## src/rtl/serial_add_ctrl.sv

```systemverilog
// rtl/serial_add_ctrl.sv - bit-serial adder controller sequencing one structural full adder LSB-first

module serial_add_fa (
    input  logic a,
    input  logic b,
    input  logic ci,
    output logic s,
    output logic co
);
    logic p;

    assign p  = a ^ b;
    assign s  = p ^ ci;
    assign co = (a & b) | (ci & p);
endmodule

module serial_add_ctrl #(
    parameter int WIDTH = 8
) (
    input  logic             clk,
    input  logic             rst,
    input  logic             start,
    input  logic [WIDTH-1:0] a,
    input  logic [WIDTH-1:0] b,
    input  logic             cin,
    output logic             busy,
    output logic             done,
    output logic [WIDTH-1:0] sum,
    output logic             cout,
    output logic             ovf
);
    localparam int CW = $clog2(WIDTH + 1);
    localparam logic [CW-1:0] LAST_BIT = CW'(WIDTH - 1);

    typedef enum logic [1:0] {S_IDLE, S_RUN, S_DONE} state_t;

    state_t           state_q, state_d;
    logic [WIDTH-1:0] a_sh_q, a_sh_d;
    logic [WIDTH-1:0] b_sh_q, b_sh_d;
    logic [WIDTH-1:0] ps_q, ps_d;
    logic [WIDTH-1:0] sum_q, sum_d;
    logic [CW-1:0]    cnt_q, cnt_d;
    logic             carry_q, carry_d;
    logic             busy_q, busy_d;
    logic             done_q, done_d;
    logic             cout_q, cout_d;
    logic             ovf_q, ovf_d;

    logic             fa_s, fa_co;
    logic [WIDTH-1:0] ps_shift;

    serial_add_fa u_fa (
        .a  (a_sh_q[0]),
        .b  (b_sh_q[0]),
        .ci (carry_q),
        .s  (fa_s),
        .co (fa_co)
    );

    always_comb begin
        state_d = state_q;
        a_sh_d  = a_sh_q;
        b_sh_d  = b_sh_q;
        ps_d    = ps_q;
        sum_d   = sum_q;
        cnt_d   = cnt_q;
        carry_d = carry_q;
        busy_d  = busy_q;
        done_d  = 1'b0;
        cout_d  = cout_q;
        ovf_d   = ovf_q;

        // New sum bit enters at the MSB so that after WIDTH passes bit i sits at position i.
        ps_shift            = ps_q >> 1;
        ps_shift[WIDTH-1]   = fa_s;

        case (state_q)
            S_IDLE: begin
                if (start) begin
                    a_sh_d  = a;
                    b_sh_d  = b;
                    carry_d = cin;
                    cnt_d   = '0;
                    ps_d    = '0;
                    busy_d  = 1'b1;
                    state_d = S_RUN;
                end
            end
            S_RUN: begin
                a_sh_d  = a_sh_q >> 1;
                b_sh_d  = b_sh_q >> 1;
                ps_d    = ps_shift;
                carry_d = fa_co;
                cnt_d   = cnt_q + CW'(1);
                if (cnt_q == LAST_BIT) begin
                    // carry_q still holds the carry into the MSB on this pass.
                    sum_d   = ps_shift;
                    cout_d  = fa_co;
                    ovf_d   = carry_q ^ fa_co;
                    done_d  = 1'b1;
                    state_d = S_DONE;
                end
            end
            S_DONE: begin
                busy_d  = 1'b0;
                state_d = S_IDLE;
            end
            default: begin
                busy_d  = 1'b0;
                state_d = S_IDLE;
            end
        endcase
    end

    always_ff @(posedge clk or posedge rst) begin
        if (rst) begin
            state_q <= S_IDLE;
            a_sh_q  <= '0;
            b_sh_q  <= '0;
            ps_q    <= '0;
            sum_q   <= '0;
            cnt_q   <= '0;
            carry_q <= 1'b0;
            busy_q  <= 1'b0;
            done_q  <= 1'b0;
            cout_q  <= 1'b0;
            ovf_q   <= 1'b0;
        end else begin
            state_q <= state_d;
            a_sh_q  <= a_sh_d;
            b_sh_q  <= b_sh_d;
            ps_q    <= ps_d;
            sum_q   <= sum_d;
            cnt_q   <= cnt_d;
            carry_q <= carry_d;
            busy_q  <= busy_d;
            done_q  <= done_d;
            cout_q  <= cout_d;
            ovf_q   <= ovf_d;
        end
    end

    assign busy = busy_q;
    assign done = done_q;
    assign sum  = sum_q;
    assign cout = cout_q;
    assign ovf  = ovf_q;
endmodule

```

## config.mk

```make
export PLATFORM = asap7
export DESIGN_NAME = serial_add_ctrl
export DESIGN_NICKNAME = d
export VERILOG_FILES = /design/src/rtl/serial_add_ctrl.sv
export SDC_FILE = /design/constraint.sdc
export NUM_CORES = 1
export LEC_CHECK = 0
export BUFFER_PORTS_ARGS = -buffer_cell BUFx2_ASAP7_75t_R
export CAP_MARGIN = 20
export CORE_ASPECT_RATIO = 0.9
export CORE_UTILIZATION = 52
export CORNER = BC
export CTS_CLUSTER_DIAMETER = 15
export DETAILED_ROUTE_END_ITERATION = 10
export PLACE_DENSITY = 0.87
export SYNTH_ARGS = -nofsm -noshare
export SYNTH_HDL_FRONTEND = slang
export SYNTH_SLANG_ARGS = --single-unit
```

## constraint.sdc

```tcl
# times in ps, capacitances in fF
create_clock -name clk -period 160 [get_ports clk]
set_input_delay 40 -clock clk [delete_from_list [all_inputs] [get_ports clk]]
set_output_delay 40 -clock clk [all_outputs]
set_load 5 [all_outputs]
```

==> results.toml, run 1 <==
[logic_synthesis]
ys_warn_count = 1
syn_area_um2 = 29.4
yosysSeqAreaShare = 0.541
synth_area_per_cell_um2 = 0.155
syn_inst = 190
ys_ff_latch = 42
synthDistinctLibCells = 24

[global_route]
grt_max_degree = 43
grt_usage = 0.0713
grt_pass1_wl_um = 837
grt_pass1_vias = 1830
grt_overflow = 0

[sta]
fin_crit_ps = 163
fmax_mhz = 6140
rsz0062_at_grt = "yes"
fin_ws_ps = -2.79
skew_ps = 3.30
max_slew_margin = 0.692
hold_viol = 0
finalCritPeriodShare = 1.02
final-setup-viol-count = 10
holdWs_ps = 12.1
worst_pin_slew_ps = 98.4
maxSlewViolCount = 0

[setup_path]
required_ps = 188
critPathLaunchType = "flip-flop"
criticalPathCategory = "flip-flop to flip-flop"
cp_max_fo = 12
end_kind = "flip-flop"
worstPathArrival_ps = 190

[route]
firstDrtPassIters = 3
dr_wl_m3_um = 272
final_antenna_net_count = 0
via_per_inst = 6.23
wire_per_inst_um = 1.59
via_count = 2101
drc = 0
drt-total-wl_um = 535
drtIter0Drc = 40
wirelength_m2_um = 182
wl_m4_um = 61

[cells_and_area]
mostFrequentLayoutCells = "42 x DFFASRHQNx1, 42 x TIEHIx1, 37 x INVx1"
diodes = 0
layout-drive-gt1-share = 0.354
syn_to_final_growth_pct = 28.3
fill_cells = 258
regArea_um2 = 15.9
nets = 305
multi_input_area_um2 = 10.8
postLayoutCoreUtil = 0.683
final_cells = 337

[power_and_ir_drop]
p_clk_frac = 0.112
power.share.sequential = 0.345
power_mw = 2.35
intPower_mw = 1.45
swShare = 0.382
cellLeakagePower_nw = 18.0
ir_worst_vdd_mv = 12.3
combPwrFrac = 0.543
power_density_nw_per_um2 = 62100
p_sw_mw = 0.896

[floorplanning]
rows = 26
die_y_um = 9.14
fp.coreArea_um2 = 55.3
initial_utilization = 0.532
die_x_um = 9.93
die-area_um2 = 90.7
ios = 32

[run_status]
violations = "negative setup slack"
status = "finished with violations"

[clock_tree]
ctsLongestPathBuffers = 2
tritoncts = "done"
cts_buffers = 5
cts_sinks = 42
clk_pin_slew_worst_paths_ps = 28
insertion_delay_ps = 40
cts_root_buf = "BUFx2"
htreeDepth = 2

[job]
maxCapViolCount = 0

[placed_design]
dp.cells = 320
globalplace.congestion = 0.523
io_buffer_count = 31
dp_hpwl_um = 363
dp_slack_ps = -0.624

[hold_path]
min_path_type = "input pin to flip-flop"
## worst paths after layout
check	start	end	slack, ps	cells past startpoint
max in group asynchronous	rst	ps_q[7]	109	3
min in group asynchronous	rst	cout	22	3
worst min register to register	a_sh_q[6]	a_sh_q[6]	39	1
worst max register to register	cnt_q[2]	sum[5]	-3	5
worst max-delay path	cnt_q[2]	sum[5]	-3	5
worst min-delay path	a[7]	a_sh_q[7]	12	2
## power groups by stage
stage | combinational [mW] | clock [mW] | sequential, mW
6_report | 1.27 | 0.263 | 0.810
5_1_grt | 1.32 | 0.274 | 0.820
4_1_cts | 1.19 | 0.263 | 0.814
3_5_place_dp | 1.17 | 0 | 0.827
3_3_place_gp | 1.15 | 0 | 0.824
2_1_floorplan | 0.970 | 0 | 0.809
## sequential cells by signal, indices dropped and copies added (netlist names)
signal,count
a_sh_q,8
b_sh_q,8
busy,1
carry_q,1
cnt_q,4
cout,1
done,1
ovf,1
ps_q,7
state_q,2
sum,8
## through the flow
step / area (um^2) / setup TNS, ps
floorplan: 31.2 / -14.8
global placement: 35.6 / -0.181
detailed placement: 35.6 / -1.24
CTS: 36.9 / -24.0
global route: 37.8 / -67.5
finish: 37.8 / -18.8
## cell families (layout without fill, tap and decap cells)
logic type	count (synthesis)	in the layout	synth area share
compound gates	60	61	0.242
xor+xnor	1	1	0.00545
fa+ha+maj	1	1	0.00693
buf+inv	50	103	0.0991
flops	42	42	0.541
other cells	1	42	0.00149
simple gates	35	35	0.105
## per-layer routing
metal  global-route usage  vias to the layer above  share of wire
M7                      0                        -              0
M3                  0.141                      149           0.51
M6                      0                        0              0
M1                      -                      773              -
M2                  0.160                     1150           0.34
M5                 0.0280                        0          0.034
M4                 0.0202                       29           0.11
## layout make-up
class                   count  area share
clock buffers               7      0.0220
clock inverters             1     0.00193
inverters                  39      0.0467
multi-input cells          98       0.285
flip-flops and latches     42       0.421
well taps                  52      0.0401
tie cells                  42      0.0486
repair buffers             56       0.134
## repair_timing
action,in CTS,in global routing
setup buffers,2,4
hold buffers,0,0
pin swaps,0,1
setup endpoints to repair,25,34
cloned,1,2
resized for setup,1,13
## critical path, stage by stage, from the launching register on
cell	delay (ps)
DFFASRHQNx1	48
OR3x1	26
OR4x1	31
BUFx6f	19
AND2x2	17
AOI21x1	9
## synthesized netlist by cell type (all sizes together)
cell | count | area, um^2
AO22 | 1 | 0.131
OA211 | 15 | 1.75
OA21 | 5 | 0.510
BUF | 11 | 1.15
AND3 | 2 | 0.175
AO21 | 2 | 0.175
OR2 | 1 | 0.0875
FA | 1 | 0.204
NAND2 | 3 | 0.262
AO221 | 1 | 0.146
OR4 | 1 | 0.102
OAI21 | 3 | 0.350
INV | 39 | 1.76
XOR2 | 1 | 0.160
OAI22 | 7 | 1.02
OR3 | 16 | 1.40
AND2 | 12 | 1.05
DFFASRHQN | 42 | 15.9
TIEHI | 1 | 0.0437
AO32 | 2 | 0.233
AOI21 | 24 | 2.80
(Power assumes the default switching activity.)
==> inputs of run 2 (changes only) <==
--- a/config.mk
+++ b/config.mk
@@ -12,7 +12,9 @@
 export CORNER = BC
 export CTS_CLUSTER_DIAMETER = 15
 export DETAILED_ROUTE_END_ITERATION = 10
+export GPL_TIMING_DRIVEN = 0
 export PLACE_DENSITY = 0.87
+export REMOVE_ABC_BUFFERS = 1
 export SYNTH_ARGS = -nofsm -noshare
 export SYNTH_HDL_FRONTEND = slang
 export SYNTH_SLANG_ARGS = --single-unit
==> run 2 against run 1 <==
The flow still finishes with violations (negative setup slack). Register-to-register slack got worse by 13 ps. Core utilization increased by 3.8 points. Clock power decreased by 24%. Fmax decreased by 7.1%. Total power increased by 5.1%. Flip-flop and latch count unchanged. Critical path type unchanged. Critical endpoint is now sum[6]. Largest power group unchanged.
==> results.toml, run 2 (same netlist as run 1, synthesis figures left out) <==
[sta]
fin_ws_ps = -15.3
maxSlewViolCount = 0
max_slew_margin = 0.558
fmax_mhz = 5700
holdWs_ps = 12.6
hold_viol = 0
finalCritPeriodShare = 1.10
fin_crit_ps = 175
final-setup-viol-count = 36
rsz0062_at_grt = "yes"
skew_ps = 3.70
worst_pin_slew_ps = 142

[setup_path]
cp_max_fo = 7
worstPathArrival_ps = 202
crit_chain = "OR3x1 > OR4x2 > BUFx6f > AND2x4 > AOI21x1"
critPathLaunchType = "flip-flop"
required_ps = 186
cp_slowest_cell = "DFFASRHQNx1"
criticalPathCategory = "flip-flop to flip-flop"
max_stage_delay_ps = 47
critPathTopFamily = "simple AND/OR/NAND/NOR gates"
crit_buf_inv = 1
end_kind = "flip-flop"

[cells_and_area]
layout-drive-gt1-share = 0.387
nets = 321
mostFrequentLayoutCells = "42 x DFFASRHQNx1, 42 x TIEHIx1, 37 x INVx1"
syn_to_final_growth_pct = 35.4
design_area_um2 = 39.9
diodes = 0

[floorplanning]
fp.coreArea_um2 = 55.3
die-area_um2 = 90.7
ios = 32
initial_utilization = 0.532
die_x_um = 9.93
rows = 26
die_y_um = 9.14

[job]
maxCapViolCount = 0

[clock_tree]
cts_buffers = 5
cts_sinks = 42
htreeDepth = 2
cts_root_buf = "BUFx2"
ctsLongestPathBuffers = 2
tritoncts = "done"
clk_pin_slew_worst_paths_ps = 27
postCtsHoldBufs = 0
insertion_delay_ps = 40

[placed_design]
io_buffer_count = 31
place_area_um2 = 34.1
dp_hpwl_um = 350
globalplace.congestion = 0.531

[global_route]
grt_usage = 0.0798
grt_overflow = 0
grt_max_degree = 23
grt_pass1_vias = 1971
grt_pass1_wl_um = 926

[route]
wire_per_inst_um = 1.83
firstDrtPassIters = 3
drc = 0
wl_m4_um = 90
final_antenna_net_count = 0
via_count = 2243
drt-total-wl_um = 645
dr_wl_m3_um = 338
via_per_inst = 6.37
drtIter0Drc = 61
wirelength_m2_um = 196

[run_status]
violations = "negative setup slack"
status = "finished with violations"

[power_and_ir_drop]
power_density_nw_per_um2 = 61800
ir_worst_vdd_mv = 13.1
cellLeakagePower_nw = 20.3

[hold_path]
min_path_type = "input pin to flip-flop"
==> run 2: path summary, 6_finish.rpt <==
| kind | end | slack [ps] | depth (start not counted) | start |
|---|---|---|---|---|
| min in group asynchronous | ps_q[5] | 30 | 2 | rst |
| max in group asynchronous | b_sh_q[2] | 65 | 3 | rst |
| worst min register to register | a_sh_q[5] | 40 | 1 | a_sh_q[5] |
| worst max register to register | sum[6] | -15 | 5 | cnt_q[0] |
| worst min-delay path | b_sh_q[7] | 13 | 2 | b[7] |
| worst max-delay path | sum[6] | -15 | 5 | cnt_q[0] |
==> run 2: where the power goes <==
group	switching, mW	internal, mW
Clock	0.127	0.0741
Sequential	0.155	0.662
Combinational	0.679	0.768
Total	0.961	1.50
==> run 2: final cells by class <==
class / instances / area, um^2
repair buffers: 67 / 6.31
clock buffers: 6 / 0.539
clock inverters: 1 / 0.0729
multi-input cells: 102 / 11.8
flip-flops and latches: 42 / 15.9
tie cells: 42 / 1.84
repair inverters: 1 / 0.0437
well taps: 52 / 1.52
fillers: 242 / 15.5
inverters: 39 / 1.82
==> run 2: repair_timing <==
item / in CTS / in global routing
pin swaps: 5 / 20
hold endpoints to repair: 0 / 0
gates resized for setup: 18 / 15
setup buffers: 15 / 20
gates cloned: 2 / 4
setup endpoints to repair: 41 / 39
==> run 2: stage by stage <==
step / power [mW] / worst slack, ps / instances / utilization / setup TNS, ps
after floorplan: 1.72 / -64.5 / 220 / - / -1356
after global placement: 1.86 / -91.6 / 303 / 0.612 / -2318
after detailed placement: 1.89 / -93.8 / 304 / 0.616 / -2358
after CTS: 2.26 / -10.4 / 328 / 0.671 / -99.3
after global routing: 2.53 / -18.9 / 352 / 0.720 / -349
final: 2.47 / -15.3 / 352 / 0.720 / -269
==> run 2: per-layer routing <==
layer,share of wire,vias to the layer above,GRT usage
M1,-,811,-
M2,0.30,1220,0.184
M3,0.52,190,0.154
M4,0.14,22,0.0256
M5,0.029,0,0.0289
M6,0,0,0
M7,0,-,0
==> inputs of run 3 (changes only) <==
--- a/config.mk
+++ b/config.mk
@@ -13,8 +13,7 @@
 export CTS_CLUSTER_DIAMETER = 15
 export DETAILED_ROUTE_END_ITERATION = 10
 export GPL_TIMING_DRIVEN = 0
-export PLACE_DENSITY = 0.87
-export REMOVE_ABC_BUFFERS = 1
+export PLACE_DENSITY = 0.88
 export SYNTH_ARGS = -nofsm -noshare
 export SYNTH_HDL_FRONTEND = slang
 export SYNTH_SLANG_ARGS = --single-unit
==> run 3 against run 2 <==
The flow still finishes with violations (negative setup slack). Sequential power down 1%. Sequential share of layout area up 0.16 points. Global-route usage down 0.22 points. First-iteration DRC count down 38%. Routed wire length down 12%. Critical path depth unchanged. Worst hold slack worse by 2.2 ps. Fmax up 1.2%. Flip-flop and latch count unchanged. Final area down 0.40%. Highest routed layer unchanged.
==> results.toml, run 3 (same netlist as run 1, synthesis figures left out) <==
[run_status]
status = "finished with violations"
violations = "negative setup slack"

[cells_and_area]
mostFrequentLayoutCells = "42 x DFFASRHQNx1, 42 x TIEHIx1, 37 x INVx1"
final_cells = 352
postLayoutCoreUtil = 0.717
layout-drive-gt1-share = 0.393
diodes = 0
nets = 320
syn_to_final_growth_pct = 34.9

[sta]
holdWs_ps = 10.4
final-setup-viol-count = 26
fin_crit_ps = 173
worst_pin_slew_ps = 135
skew_ps = 3.56
finalSetupTns_ps = -148
rsz0062_at_grt = "yes"
finalCritPeriodShare = 1.08
fmax_mhz = 5770
hold_viol = 0
fin_ws_ps = -13.3
max_slew_margin = 0.579
maxSlewViolCount = 0

[route]
via_count = 2110
final_antenna_net_count = 0
drc = 0
wire_per_inst_um = 1.61
firstDrtPassIters = 3
drt-total-wl_um = 568
drtIter0Drc = 38
via_per_inst = 5.99

[clock_tree]
insertion_delay_ps = 41
cts_buffers = 5
postCtsHoldBufs = 0
ctsLongestPathBuffers = 2
tritoncts = "done"
cts_sinks = 42
clk_pin_slew_worst_paths_ps = 30
cts_root_buf = "BUFx2"
htreeDepth = 2

[placed_design]
dp_hpwl_um = 379
io_buffer_count = 31
dp.cells = 315
globalplace.congestion = 0.527
dp_slack_ps = -12.8

[setup_path]
critPathLaunchType = "flip-flop"
criticalPathCategory = "flip-flop to flip-flop"
end_kind = "flip-flop"
required_ps = 189
worstPathArrival_ps = 202
cp_max_fo = 10

[power_and_ir_drop]
ir_worst_vdd_mv = 12.0
cellLeakagePower_nw = 20.5
power_density_nw_per_um2 = 61300

[global_route]
grt_overflow = 0
grt_pass1_wl_um = 903
grt_pass1_vias = 2034
grt_usage = 0.0777
grt_max_degree = 24

[floorplanning]
initial_utilization = 0.532
die-area_um2 = 90.7
fp.coreArea_um2 = 55.3
die_x_um = 9.93
rows = 26
ios = 32
die_y_um = 9.14

[hold_path]
min_path_type = "input pin to flip-flop"

[job]
maxCapViolCount = 0
[run 3: per-layer routing]
layer  wire, um  global-route usage
M4           65              0.0269
M6            0                   0
M7            0                   0
M2          175               0.160
M3          303               0.162
M5           23              0.0308
[run 3: final timing paths]
kind                              to  slack (ps)  cells past startpoint       from
min in group asynchronous  b_sh_q[1]          25                      2        rst
max in group asynchronous     sum[1]          70                      3        rst
hold reg to reg            a_sh_q[4]          39                      1  a_sh_q[4]
setup / recovery              sum[4]         -13                      5   cnt_q[0]
hold / removal             b_sh_q[7]          10                      2       b[7]
setup reg to reg              sum[4]         -13                      5   cnt_q[0]
[run 3: final cells by class]
| cell class | count | area (um^2) |
|---|---|---|
| flip-flops and latches | 42 | 15.9 |
| fillers | 255 | 15.6 |
| multi-input cells | 97 | 10.8 |
| repair buffers | 61 | 5.64 |
| inverters | 39 | 1.84 |
| tie cells | 42 | 1.84 |
| plain buffers | 11 | 1.55 |
| well taps | 52 | 1.52 |
| clock buffers | 5 | 0.365 |
| clock inverters | 3 | 0.248 |
[run 3: power by group]
part           total, mW  leakage (nW)  switching (mW)  internal (mW)
logic               1.43          15.3           0.660          0.772
clock network      0.195         0.397           0.139         0.0554
registers          0.808          4.84           0.146          0.662
total               2.43          20.5           0.945           1.49
[run 3: stage by stage]
| step | total power [mW] | cell area [um^2] |
|---|---|---|
| after detailed placement | 1.95 | 35.3 |
| after floorplan | 1.78 | 31.2 |
| after global routing | 2.51 | 39.7 |
| after global placement | 1.92 | 35.0 |
| after CTS | 2.30 | 38.3 |
| final | 2.43 | 39.7 |
[run 3: critical path, stage by stage, from the launching register on]
cell	delay (ps)
DFFASRHQNx1	54
OR3x1	26
OR4x1	34
BUFx6f	19
AND2x2	17
AOI21x1	8
[run 3: repair_timing]
item | 4_1_cts | 5_1_grt
gates resized for setup | 29 | 13
endpoints found under the setup margin | 27 | 39
pin swaps | 17 | 3
gates cloned | 2 | 1
setup buffers | 15 | 11
